### config.mk
export PLATFORM = asap7
export DESIGN_NAME = qos_wrr_arbiter
export DESIGN_NICKNAME = d
export VERILOG_FILES = /design/src/rtl/qos_wrr_arbiter.sv
export SDC_FILE = /design/constraint.sdc
export NUM_CORES = 1
export LEC_CHECK = 0
export ABC_AREA = 1
export BUFFER_PORTS_ARGS = -buffer_cell BUFx2_ASAP7_75t_R
export CORE_ASPECT_RATIO = 0.6
export CORE_MARGIN = 1
export CORE_UTILIZATION = 42
export CORNER = BC
export DETAILED_ROUTE_END_ITERATION = 8
export HOLD_SLACK_MARGIN = 10.0
export SYNTH_ARGS = -nofsm -noshare
export SYNTH_HDL_FRONTEND = slang
export SYNTH_SLANG_ARGS = --single-unit
export TNS_END_PERCENT = 50
### constraint.sdc
# times in ps, capacitances in fF
create_clock -name clk -period 426 [get_ports clk]
set_input_delay 85.2 -clock clk [delete_from_list [all_inputs] [get_ports clk]]
set_output_delay 85.2 -clock clk [all_outputs]
set_load 2 [all_outputs]
### src/rtl/qos_wrr_arbiter.sv
// N-channel QoS arbiter: fixed priority, round robin, weighted round robin or
// table-driven slot scheduling, selected per cycle by sel. Grant is registered.
module qos_wrr_arbiter #(
    parameter int unsigned N_CH      = 4,
    parameter int unsigned IDX_W     = 2,
    parameter int unsigned WEIGHT_W  = 2,
    parameter int unsigned TBL_SLOTS = 16,
    parameter int unsigned SLOT_W    = 4
) (
    input  logic                         clk,
    input  logic                         reset,
    input  logic                         enb,
    input  logic [1:0]                   sel,
    input  logic [N_CH-1:0]              req,
    input  logic [N_CH*WEIGHT_W-1:0]     weight,
    input  logic [TBL_SLOTS*IDX_W-1:0]   TABLE,
    output logic [N_CH-1:0]              grant,
    output logic [IDX_W-1:0]             grant_idx,
    output logic                         grant_valid
);

    typedef enum logic [1:0] {
        MODE_FIXED = 2'd0,
        MODE_RR    = 2'd1,
        MODE_WRR   = 2'd2,
        MODE_TABLE = 2'd3
    } mode_t;

    mode_t                mode;
    mode_t                sel_q;
    logic [IDX_W-1:0]     rr_ptr;
    logic [SLOT_W-1:0]    tbl_ptr;
    logic [WEIGHT_W-1:0]  credit;

    logic [(1<<IDX_W)-1:0] req_pad;
    logic [IDX_W-1:0]      tbl [TBL_SLOTS];
    logic [WEIGHT_W-1:0]   wts [N_CH];

    logic [IDX_W-1:0]     fp_win;
    logic [IDX_W-1:0]     rr_win, rr_c, rr_next;
    logic                 rr_hit;
    logic [IDX_W-1:0]     tb_ch;
    logic [SLOT_W-1:0]    tb_slot, tb_s, tb_next;
    logic                 tb_found;
    logic                 burst_hold;

    assign mode = mode_t'(sel);

    for (genvar g = 0; g < TBL_SLOTS; g++) begin : g_tbl
        assign tbl[g] = TABLE[g*IDX_W +: IDX_W];
    end

    for (genvar g = 0; g < N_CH; g++) begin : g_wts
        assign wts[g] = weight[g*WEIGHT_W +: WEIGHT_W];
    end

    // Padded to a power of two so any encoded channel/table entry indexes safely.
    always_comb begin
        req_pad = '0;
        req_pad[N_CH-1:0] = req;
    end

    always_comb begin
        fp_win = '0;
        for (int unsigned i = N_CH; i > 0; i--) begin
            if (req_pad[IDX_W'(i-1)]) fp_win = IDX_W'(i-1);
        end
    end

    always_comb begin
        rr_win = '0;
        rr_c   = '0;
        rr_hit = 1'b0;
        for (int unsigned i = 0; i < N_CH; i++) begin
            rr_c = IDX_W'((32'(rr_ptr) + i) % N_CH);
            if (!rr_hit && req_pad[rr_c]) begin
                rr_hit = 1'b1;
                rr_win = rr_c;
            end
        end
        rr_next = IDX_W'((32'(rr_win) + 1) % N_CH);
    end

    // Whole table is scanned combinationally; out-of-range entries never match.
    always_comb begin
        tb_ch    = '0;
        tb_slot  = '0;
        tb_s     = '0;
        tb_found = 1'b0;
        for (int unsigned i = 0; i < TBL_SLOTS; i++) begin
            tb_s = SLOT_W'((32'(tbl_ptr) + i) % TBL_SLOTS);
            if (!tb_found && (32'(tbl[tb_s]) < N_CH) && req_pad[tbl[tb_s]]) begin
                tb_found = 1'b1;
                tb_slot  = tb_s;
                tb_ch    = tbl[tb_s];
            end
        end
        tb_next = SLOT_W'((32'(tb_slot) + 1) % TBL_SLOTS);
    end

    assign burst_hold = grant_valid && req_pad[grant_idx] && (credit != '0) && (sel_q == MODE_WRR);

    function automatic logic [N_CH-1:0] onehot(input logic [IDX_W-1:0] idx);
        onehot = '0;
        onehot[idx] = 1'b1;
    endfunction

    always_ff @(posedge clk) begin
        if (reset) begin
            grant       <= '0;
            grant_idx   <= '0;
            grant_valid <= 1'b0;
            rr_ptr      <= '0;
            credit      <= '0;
            tbl_ptr     <= '0;
            sel_q       <= MODE_FIXED;
        end else begin
            sel_q <= mode;
            if (!enb || (req == '0)) begin
                grant       <= '0;
                grant_valid <= 1'b0;
                credit      <= '0;
            end else begin
                unique case (mode)
                    MODE_FIXED: begin
                        grant       <= onehot(fp_win);
                        grant_idx   <= fp_win;
                        grant_valid <= 1'b1;
                        credit      <= '0;
                    end
                    MODE_RR: begin
                        grant       <= onehot(rr_win);
                        grant_idx   <= rr_win;
                        grant_valid <= 1'b1;
                        rr_ptr      <= rr_next;
                        credit      <= '0;
                    end
                    MODE_WRR: begin
                        if (burst_hold) begin
                            credit <= credit - 1'b1;
                        end else begin
                            grant       <= onehot(rr_win);
                            grant_idx   <= rr_win;
                            grant_valid <= 1'b1;
                            rr_ptr      <= rr_next;
                            credit      <= wts[rr_win];
                        end
                    end
                    MODE_TABLE: begin
                        credit <= '0;
                        if (tb_found) begin
                            grant       <= onehot(tb_ch);
                            grant_idx   <= tb_ch;
                            grant_valid <= 1'b1;
                            tbl_ptr     <= tb_next;
                        end else begin
                            grant       <= '0;
                            grant_valid <= 1'b0;
                        end
                    end
                    default: begin
                        grant       <= '0;
                        grant_valid <= 1'b0;
                        credit      <= '0;
                    end
                endcase
            end
        end
    end

endmodule

### asap7_excerpts/config.mk
# Some lines of asap7/config.mk
# A value set with ?= is a default, which the design's own settings replace.
export DONT_USE_CELLS          = *x1p*_ASAP7* *xp*_ASAP7*
export DONT_USE_CELLS          += SDF* ICG*
export PLACE_DENSITY ?= 0.60
export MIN_ROUTING_LAYER       ?= M2
export MIN_CLK_ROUTING_LAYER   ?= M4
export MAX_ROUTING_LAYER       ?= M7
### asap7_excerpts/tech.lef
# Some lines of asap7/lef/asap7_tech_1x_201209.lef
LAYER M1
  TYPE ROUTING ;
  DIRECTION VERTICAL ;
  PITCH 0.036 ;
  WIDTH 0.018 ;
END M1
LAYER M2
  TYPE ROUTING ;
  DIRECTION HORIZONTAL ;
  WIDTH 0.018 ;
  PITCH 0.045 0.036 ;
END M2
LAYER M3
  TYPE ROUTING ;
  DIRECTION VERTICAL ;
  PITCH 0.036 ;
  WIDTH 0.018 ;
END M3
LAYER M4
  TYPE ROUTING ;
  DIRECTION HORIZONTAL ;
  PITCH 0.048 ;
  WIDTH 0.024 ;
END M4
LAYER M5
  TYPE ROUTING ;
  DIRECTION VERTICAL ;
  PITCH 0.048 ;
  WIDTH 0.024 ;
END M5
LAYER M6
  TYPE ROUTING ;
  DIRECTION HORIZONTAL ;
  PITCH 0.064 ;
  WIDTH 0.032 ;
END M6
LAYER M7
  TYPE ROUTING ;
  DIRECTION VERTICAL ;
  PITCH 0.064 ;
  WIDTH 0.032 ;
  TYPE ROUTING ;
  DIRECTION VERTICAL ;
END M7
# Some lines of asap7/lef/asap7sc7p5t_28_R_1x_220121a.lef
SITE asap7sc7p5t
  CLASS CORE ;
  SIZE 0.054 BY 0.270 ;
END asap7sc7p5t
### asap7_excerpts/setRC.tcl
# Some lines of asap7/setRC.tcl
# kohm/um and fF/um, for estimates until the routed wires are extracted.
set_layer_rc -layer M2 -resistance 4.62311E-02 -capacitance 1.84542E-01
set_layer_rc -layer M3 -resistance 3.63251E-02 -capacitance 1.53955E-01
set_layer_rc -layer M4 -resistance 2.03083E-02 -capacitance 1.89434E-01
set_layer_rc -layer M5 -resistance 1.93005E-02 -capacitance 1.71593E-01
set_layer_rc -layer M6 -resistance 1.18619E-02 -capacitance 1.76146E-01
set_layer_rc -layer M7 -resistance 1.25311E-02 -capacitance 1.47030E-01
set_wire_rc -signal -resistance 3.23151E-02 -capacitance 1.73323E-01
set_wire_rc -clock -resistance 5.13971E-02 -capacitance 1.44549E-01
### asap7_excerpts/cells.lib
/* Parts of the Liberty data used for synthesis and timing (excerpt, values as in the source).
   Cells: for some kinds of gate, the type with the most instances after synthesis. It also covers
   part of the worst setup path after synthesis. Delay tables are given for some arcs of that path,
   cut to the rows and columns near its slews and loads. Where several tables fit an arc's edges,
   the slowest sets its delay; tables that set no delay on this path are left out. The other tables
   are samples, cut to their first index points. All files have the units and conditions of the
   first. Other cells, attributes and tables are omitted. */
/* asap7/lib/NLDM/asap7sc7p5t_AO_RVT_FF_nldm_211120.lib.gz */
library (asap7sc7p5t_AO_RVT_FF_nldm_211120) {
  delay_model : table_lookup;
  capacitive_load_unit (1,ff);
  leakage_power_unit : "1pW";
  time_unit : "1ps";
  voltage_unit : "1V";
  nom_temperature : 0;
  nom_voltage : 0.77;
  operating_conditions (PVT_0P77V_0C) {
    process : 1;
    temperature : 0;
    voltage : 0.77;
  }
  lu_table_template (delay_template_7x7_x1) {
    variable_1 : input_net_transition;
    variable_2 : total_output_net_capacitance;
  }
  cell (AOI21x1_ASAP7_75t_R) {
    area : 0.11664;
    pin (Y) {
      direction : output;
      function : "(!A1 * !B) + (!A2 * !B)";
      timing () {
        related_pin : "A1";
        timing_sense : negative_unate;
        timing_type : combinational;
        cell_fall (delay_template_7x7_x1) {
          index_1 ("10, 20, 40, 80");
          index_2 ("0.72, 1.44, 2.88");
          values ( \
            "7.69023, 9.24866, 12.1756", \
            "9.59539, 11.6772, 15.1407", \
            "11.9973, 14.7353, 19.315", \
            "15.0136, 18.5546, 24.4104" \
          );
        }
      }
    }
    pin (A1) {
      direction : input;
      capacitance : 1.23979;
    }
    pin (A2) {
      direction : input;
      capacitance : 1.08977;
    }
    pin (B) {
      direction : input;
      capacitance : 1.24162;
    }
  }
}
/* asap7/lib/NLDM/asap7sc7p5t_INVBUF_RVT_FF_nldm_220122.lib.gz */
library (asap7sc7p5t_INVBUF_RVT_FF_nldm_211120) {
  lu_table_template (delay_template_7x7_x1) {
    variable_1 : input_net_transition;
    variable_2 : total_output_net_capacitance;
  }
  cell (INVx1_ASAP7_75t_R) {
    area : 0.04374;
    leakage_power () {
      value : 32.6162;
    }
    pin (Y) {
      direction : output;
      function : "!A";
    }
    pin (A) {
      direction : input;
      capacitance : 0.683716;
    }
  }
  cell (INVx2_ASAP7_75t_R) {
    area : 0.05832;
    pin (Y) {
      direction : output;
      function : "!A";
      timing () {
        related_pin : "A";
        timing_sense : negative_unate;
        timing_type : combinational;
        cell_fall (delay_template_7x7_x1) {
          index_1 ("20, 40");
          index_2 ("2.88, 5.76, 11.52");
          values ( \
            "9.84565, 14.151, 21.0103", \
            "12.6278, 18.3764, 26.9845" \
          );
        }
      }
    }
    pin (A) {
      direction : input;
      capacitance : 1.32045;
    }
  }
}
/* asap7/lib/NLDM/asap7sc7p5t_OA_RVT_FF_nldm_211120.lib.gz */
library (asap7sc7p5t_OA_RVT_FF_nldm_211120) {
  lu_table_template (delay_template_7x7_x1) {
    variable_1 : input_net_transition;
    variable_2 : total_output_net_capacitance;
  }
  cell (OAI21x1_ASAP7_75t_R) {
    area : 0.11664;
    pin (Y) {
      direction : output;
      function : "(!A1 * !A2) + (!B)";
      timing () {
        related_pin : "B";
        timing_sense : negative_unate;
        timing_type : combinational;
        when : "(!A1 * A2)";
        cell_fall (delay_template_7x7_x1) {
          index_1 ("10, 20, 40");
          index_2 ("0.72, 1.44, 2.88");
          values ( \
            "7.78411, 9.36725, 12.2977", \
            "9.66994, 11.7389, 15.2334", \
            "12.1052, 14.8063, 19.3571" \
          );
        }
      }
    }
    pin (A1) {
      direction : input;
      capacitance : 1.23921;
    }
    pin (A2) {
      direction : input;
      capacitance : 1.07892;
    }
    pin (B) {
      direction : input;
      capacitance : 1.37889;
    }
  }
}
/* asap7/lib/NLDM/asap7sc7p5t_SIMPLE_RVT_FF_nldm_211120.lib.gz */
library (asap7sc7p5t_SIMPLE_RVT_FF_nldm_250407) {
  lu_table_template (delay_template_7x7) {
    variable_1 : input_net_transition;
    variable_2 : total_output_net_capacitance;
  }
  power_lut_template (power_template_7x7) {
    variable_1 : input_transition_time;
    variable_2 : total_output_net_capacitance;
  }
  cell (NAND2x1_ASAP7_75t_R) {
    area : 0.08748;
    cell_leakage_power : 73.0228;
    leakage_power () {
      value : 73.0228;
    }
    pin (Y) {
      direction : output;
      function : "(!A) + (!B)";
      timing () {
        related_pin : "B";
        timing_sense : negative_unate;
        timing_type : combinational;
        cell_fall (delay_template_7x7) {
          index_1 ("10, 20");
          index_2 ("0.72, 1.44");
          values ( \
            "6.2146, 8.04685", \
            "7.52647, 9.95867" \
          );
        }
      }
      internal_power () {
        related_pin : "B";
        rise_power (power_template_7x7) {
          index_1 ("5, 10");
          index_2 ("0.72, 1.44");
          values ( \
            "0.258992, 0.283162", \
            "0.236216, 0.257186" \
          );
        }
      }
    }
    pin (A) {
      direction : input;
      capacitance : 1.07898;
    }
    pin (B) {
      direction : input;
      capacitance : 1.08055;
    }
  }
  cell (NOR2x1_ASAP7_75t_R) {
    area : 0.08748;
    cell_leakage_power : 45.8729;
    leakage_power () {
      value : 45.8729;
    }
    pin (Y) {
      direction : output;
      function : "(!A * !B)";
    }
    pin (A) {
      direction : input;
      capacitance : 1.08944;
    }
    pin (B) {
      direction : input;
      capacitance : 1.10419;
    }
  }
  cell (NOR3x2_ASAP7_75t_R) {
    area : 0.2916;
    pin (Y) {
      direction : output;
      function : "(!A * !B * !C)";
      timing () {
        related_pin : "A";
        timing_sense : negative_unate;
        timing_type : combinational;
        cell_fall (delay_template_7x7) {
          index_1 ("10, 20, 40");
          index_2 ("2.88, 5.76");
          values ( \
            "10.2311, 13.8524", \
            "12.7746, 16.8942", \
            "16.1355, 21.4776" \
          );
        }
      }
    }
    pin (A) {
      direction : input;
      capacitance : 2.90047;
    }
    pin (B) {
      direction : input;
      capacitance : 2.83544;
    }
    pin (C) {
      direction : input;
      capacitance : 2.63188;
    }
  }
}
Cells and area after synthesis, for the excerpt's cell types
{"cell_type": "NAND2x1", "count": 204, "area_um2": 17.846}
{"cell_type": "NOR2x1", "count": 149, "area_um2": 13.035}
{"cell_type": "INVx1", "count": 135, "area_um2": 5.905}
{"cell_type": "AOI21x1", "count": 134, "area_um2": 15.630}
{"cell_type": "OAI21x1", "count": 109, "area_um2": 12.714}
{"cell_type": "INVx2", "count": 8, "area_um2": 0.467}
{"cell_type": "NOR3x2", "count": 3, "area_um2": 0.875}
{"cell_type": "other types (34)", "count": 339, "area_um2": 41.932}
{"cell_type": "all cells", "count": 1081, "area_um2": 108.402}

Cell delays on the worst setup path before layout
No wires, ideal clock.
{"block": "synth_launch", "path_type": "input port to flip-flop", "port_arrival_ps": 85.2}
{"cell_type": "NAND2x1", "arc": "B to Y", "edges": "fall to rise", "input_transition_ps": 0.0, "load_cap_fF": 4.46, "arc_delay_ps": 14.9, "out_arrival_ps": 100.1}
{"cell_type": "AOI21x1", "arc": "A1 to Y", "edges": "rise to fall", "input_transition_ps": 32.5, "load_cap_fF": 2.86, "arc_delay_ps": 17.7, "out_arrival_ps": 117.8}
{"cell_type": "NOR2x1", "arc": "B to Y", "edges": "fall to rise", "input_transition_ps": 22.8, "load_cap_fF": 1.08, "arc_delay_ps": 10.9, "out_arrival_ps": 128.7}
{"cell_type": "NAND2x1", "arc": "B to Y", "edges": "rise to fall", "input_transition_ps": 14.0, "load_cap_fF": 1.05, "arc_delay_ps": 7.7, "out_arrival_ps": 136.4}
{"cell_type": "NAND2x1", "arc": "A to Y", "edges": "fall to rise", "input_transition_ps": 10.8, "load_cap_fF": 1.73, "arc_delay_ps": 12.5, "out_arrival_ps": 148.8}
{"cell_type": "NAND2x1", "arc": "B to Y", "edges": "rise to fall", "input_transition_ps": 16.0, "load_cap_fF": 1.21, "arc_delay_ps": 8.5, "out_arrival_ps": 157.3}
{"cell_type": "AND2x2", "arc": "A to Y", "edges": "fall to fall", "input_transition_ps": 11.7, "load_cap_fF": 3.87, "arc_delay_ps": 20.6, "out_arrival_ps": 177.9}
{"cell_type": "AOI21x1", "arc": "A2 to Y", "edges": "fall to rise", "input_transition_ps": 13.1, "load_cap_fF": 1.38, "arc_delay_ps": 11.1, "out_arrival_ps": 189.1}
{"cell_type": "OAI21x1", "arc": "B to Y", "edges": "rise to fall", "input_transition_ps": 17.3, "load_cap_fF": 1.08, "arc_delay_ps": 10.1, "out_arrival_ps": 199.2}
{"cell_type": "NAND2x1", "arc": "B to Y", "edges": "fall to rise", "input_transition_ps": 12.1, "load_cap_fF": 3.27, "arc_delay_ps": 15.6, "out_arrival_ps": 214.9}
{"cell_type": "INVx2", "arc": "A to Y", "edges": "rise to fall", "input_transition_ps": 25.3, "load_cap_fF": 5.10, "arc_delay_ps": 14.2, "out_arrival_ps": 229.1}
{"cell_type": "NAND3x2", "arc": "B to Y", "edges": "fall to rise", "input_transition_ps": 17.8, "load_cap_fF": 5.11, "arc_delay_ps": 18.9, "out_arrival_ps": 248.0}
{"cell_type": "NOR3x2", "arc": "A to Y", "edges": "rise to fall", "input_transition_ps": 27.4, "load_cap_fF": 4.20, "arc_delay_ps": 16.1, "out_arrival_ps": 264.1}
{"cell_type": "NAND3x2", "arc": "A to Y", "edges": "fall to rise", "input_transition_ps": 21.3, "load_cap_fF": 6.20, "arc_delay_ps": 19.6, "out_arrival_ps": 283.6}
{"cell_type": "NOR2x2", "arc": "B to Y", "edges": "rise to fall", "input_transition_ps": 29.5, "load_cap_fF": 4.31, "arc_delay_ps": 15.4, "out_arrival_ps": 299.0}
{"cell_type": "NAND3x2", "arc": "A to Y", "edges": "fall to rise", "input_transition_ps": 19.7, "load_cap_fF": 6.20, "arc_delay_ps": 19.1, "out_arrival_ps": 318.1}
{"cell_type": "NOR3x2", "arc": "A to Y", "edges": "rise to fall", "input_transition_ps": 30.6, "load_cap_fF": 4.42, "arc_delay_ps": 17.1, "out_arrival_ps": 335.2}
{"cell_type": "NAND2x2", "arc": "B to Y", "edges": "fall to rise", "input_transition_ps": 24.9, "load_cap_fF": 8.38, "arc_delay_ps": 22.5, "out_arrival_ps": 357.7}
{"cell_type": "NOR2x1", "arc": "B to Y", "edges": "rise to fall", "input_transition_ps": 31.9, "load_cap_fF": 1.40, "arc_delay_ps": 13.1, "out_arrival_ps": 370.8}
{"cell_type": "NOR3x1", "arc": "B to Y", "edges": "fall to rise", "input_transition_ps": 15.2, "load_cap_fF": 3.46, "arc_delay_ps": 18.0, "out_arrival_ps": 388.8}
{"cell_type": "XNOR2x2", "arc": "A to Y", "edges": "rise to fall", "input_transition_ps": 26.7, "load_cap_fF": 1.09, "arc_delay_ps": 28.7, "out_arrival_ps": 417.4}
{"cell_type": "AOI21x1", "arc": "A2 to Y", "edges": "fall to rise", "input_transition_ps": 7.9, "load_cap_fF": 0.62, "arc_delay_ps": 8.0, "out_arrival_ps": 425.5}
{"block": "synth_path_end", "arrival_time_ps": 425.5, "required_ps": 410.8, "setup_slack_ps": -14.7}

==> flow_metrics.py <==
metrics = {
    "status": {
        "status": "finished with violations",
        "violations": "setup timing",
    },
    "layout": {
        "postLayoutCoreUtil_pct": 55.3,
        "mostFrequentLayoutCell": "BUFx3",
        "area_growth_pct": 28.2,
        "diodes": 0,
        "drive_gt1_share_pct": 35.9,
        "layout_common_cells": "BUFx3, NAND2x1, NOR2x1",
        "nNetsFinal": 1420,
        "nFillCells": 1405,
    },
    "pwr": {
        "seqPwrFrac_pct": 5.7,
        "finalPower_uw": 1280,
        "netSwitchingFraction_pct": 53.5,
        "p_leak_uw": 0.0984,
        "irDropWorstVdd_uv": 2930,
        "p_sw_uw": 683,
        "pwr-share-clk_pct": 4.3,
        "p_per_area_mw_per_mm2": 9180,
        "p_int_uw": 593,
        "combPwrFrac_pct": 90.0,
    },
    "floorplan": {
        "coreArea_um2": 251,
        "die_y_um": 14.4,
        "die_area_um2": 328,
        "die_w_um": 22.7,
        "ios": 56,
        "start_util_pct": 43.1,
        "rows": 45,
    },
    "critical_path": {
        "cpLargestDelayFamily": "simple AND/OR/NAND/NOR gates",
        "reg2reg_slack_ps": -30,
        "cp_data_required_time_ps": 459,
        "crit_start": "tbl_ptr[0]",
        "reg2reg_depth": 25,
        "path_buf_inv": 4,
        "cp-end-kind": "flip-flop",
        "crit_top_cell": "NAND2x1",
        "critPathLaunchType": "flip-flop",
        "cpPeakStageDelay_ps": 55,
        "slowest_stage": "DFFHQNx2",
        "timing.rr.start": "tbl_ptr[0]",
        "worstPathArrival_ps": 490,
        "cp_max_fo": 7,
        "critPathKind": "flip-flop to flip-flop",
        "r2r-end": "tbl_ptr[2]",
    },
    "logic_synthesis": {
        "ys_seq_area_share_pct": 4.57,
        "synth_flop_cell": "DFFHQNx1",
        "syn_inst": 1081,
        "synth-seq-cells": 17,
        "synthDistinctLibCells": 41,
        "yosys_warnings": 1,
        "syn_nets": 1130,
        "syn_avg_cell_area_um2": 0.100,
        "syn_area_um2": 108,
        "async_flop_share_pct": 0,
    },
    "routing": {
        "post_drt_wl_per_cell_um": 2.14,
        "m4RoutedLength_um": 500,
        "detailedRoute.firstIterationViolations": 125,
        "wl_m2_um": 1300,
        "drt_pass1_iterations": 4,
        "wl_um": 3120,
        "vias": 10300,
        "vias_per_cell": 7.05,
        "ant_nets": 0,
        "highest-signal-layer": "M6",
        "dr_wl_m3_um": 1260,
        "drc": 0,
    },
    "hold_path": {
        "min_to": "grant[0]",
        "hold_depth": 2,
        "hold_path_class": "flip-flop to flip-flop",
        "hp-start": "grant[0]",
    },
    "timing": {
        "min_period_ps": 456,
        "setup_ws_ps": -30.3,
        "report.final.slew_viol_count": 0,
        "fin_skew_ps": 3.49,
        "max_slew_margin_pct": 79.7,
        "hold_viol_final": 0,
        "fmax_mhz": 2190,
        "worstMarginPinSlew_ps": 65.1,
        "post-route-period-util_pct": 107,
        "rsz0062_at_grt": "yes",
        "setup_viol": 10,
    },
    "clocking": {
        "htree_num_levels": 1,
        "ctsRootBufferMaster": "BUFx4",
        "clk_pin_slew_ps": 18,
        "cts_tree": "done",
        "insertion_delay_ps": 40,
        "cts_sinks": 17,
        "cts_hold_buf": 0,
        "cts_buffer_depth": 2,
        "cts_buffers": 3,
    },
    "placed_design": {
        "place.gp.congestion": 0.648,
        "io_buffers": 55,
        "dp_hpwl_um": 2730,
    },
    "global_route": {
        "grtUsageTotal_pct": 11.5,
        "grt_pass1_wl_um": 4760,
        "grt_max_degree": 18,
        "gr-total-overflow": 0,
        "grt_pass1_vias": 9042,
    },
    "job": {
        "maxCapViolCount": 0,
    },
}
==> kinds of logic after synthesis <==
group           Yosys count  synth area share, %
simple gates            487                 44.2
compound gates          369                 37.8
buf+inv                 196                 11.6
flops                    17                 4.57
xor+xnor                 12                 1.79
==> tightest hold or removal path, cell delays in order, from the launching register on <==
cell      delay (ps)
DFFHQNx1          38
AO21x1            15
AOI21x1            5
==> power groups by stage <==
stage                     Sequential (uW)  Combinational [uW]  Clock, uW
final                                73.0                1150       55.0
after global routing                 73.3                1190       56.7
after CTS                            73.1                1120       54.7
after detailed placement             75.1                1080          0
after global placement               75.1                1080          0
after floorplan                      72.8                 798          0
==> state kept, by name, summed over array words and instances (netlist names) <==
name / flops
credit: 2
grant: 4
grant_idx: 2
grant_valid: 1
rr_ptr: 2
sel_q: 2
tbl_ptr: 4
==> area by class of cell <==
cell class	count	area [um^2]	share of cell area, %
Timing Repair inverter	2	0.204	0.147
Inverter	150	7.12	5.12
Clock buffer	4	0.539	0.388
Sequential cell	17	4.99	3.59
Tap cell	90	2.62	1.89
Timing Repair Buffer	329	30.6	22.0
Multi-Input combinational cell	868	93.0	66.9
==> synth_stat cells (3+ instances only) <==
cell type	n	area [um^2]
NOR2x2	6	0.875
XOR2x2	8	1.28
AO21x1	85	7.44
NOR2x1	149	13.0
AOI211x1	3	0.525
OAI21x1	109	12.7
INVx1	135	5.90
OA21x2	25	2.55
AND2x2	35	3.06
NAND2x1	204	17.8
DFFHQNx1	17	4.96
INVx3	3	0.219
NOR3x2	3	0.875
AOI221x1	5	1.02
OR4x1	3	0.306
AOI21x1	134	15.6
OR3x1	3	0.262
INVx2	8	0.467
OA211x2	3	0.350
XNOR2x2	3	0.481
BUFx6f	13	1.90
NOR3x1	17	2.73
AND3x1	25	2.19
BUFx3	11	0.962
BUFx4	3	0.306
BUFx12f	5	1.31
OR2x2	3	0.262
NAND3x1	25	4.01
BUFx2	11	0.802
NAND3x2	3	0.875
NAND2x2	10	1.46
==> metrics by stage <==
step / area (um^2) / hold WS [ps] / setup TNS (ps) / setup slack [ps] / std cells
CTS: 137 / 45.9 / -187 / -20.9 / 1455
finish: 139 / 45.8 / -236 / -30.3 / 1460
detailed placement: 134 / 45.4 / -292 / -33.3 / 1436
floorplan: 108 / 44.1 / -31.0 / -13.5 / 1081
global route: 139 / 47.7 / -373 / -41.3 / 1460
global placement: 134 / 45.5 / -255 / -28.5 / 1436
==> layer usage <==
layer / track usage, % / vias up
M6: 0 / 0
M5: 1.28 / 2
M1: - / 4087
M4: 4.70 / 63
M3: 19.1 / 654
M2: 31.2 / 5489
M7: 0 / -
==> repair_timing <==
| item | 4_1_cts | 5_1_grt |
|---|---|---|
| setup endpoints to repair | 10 | 11 |
| setup buffers | 12 | 5 |
| gates cloned | 3 | 0 |
| pin swaps | 32 | 21 |
| resized for setup | 37 | 25 |
==> worst max path at each step <==
stage	end	slack [ps]	depth (start not counted)
after floorplan	tbl_ptr[2]	-14	23
after detailed placement	tbl_ptr[2]	-33	23
after CTS	grant[3]	-21	25
after global placement	tbl_ptr[2]	-28	24
after global routing	tbl_ptr[2]	-41	25
final	tbl_ptr[2]	-30	25
Note: power is estimated with default switching activity, not from simulation.
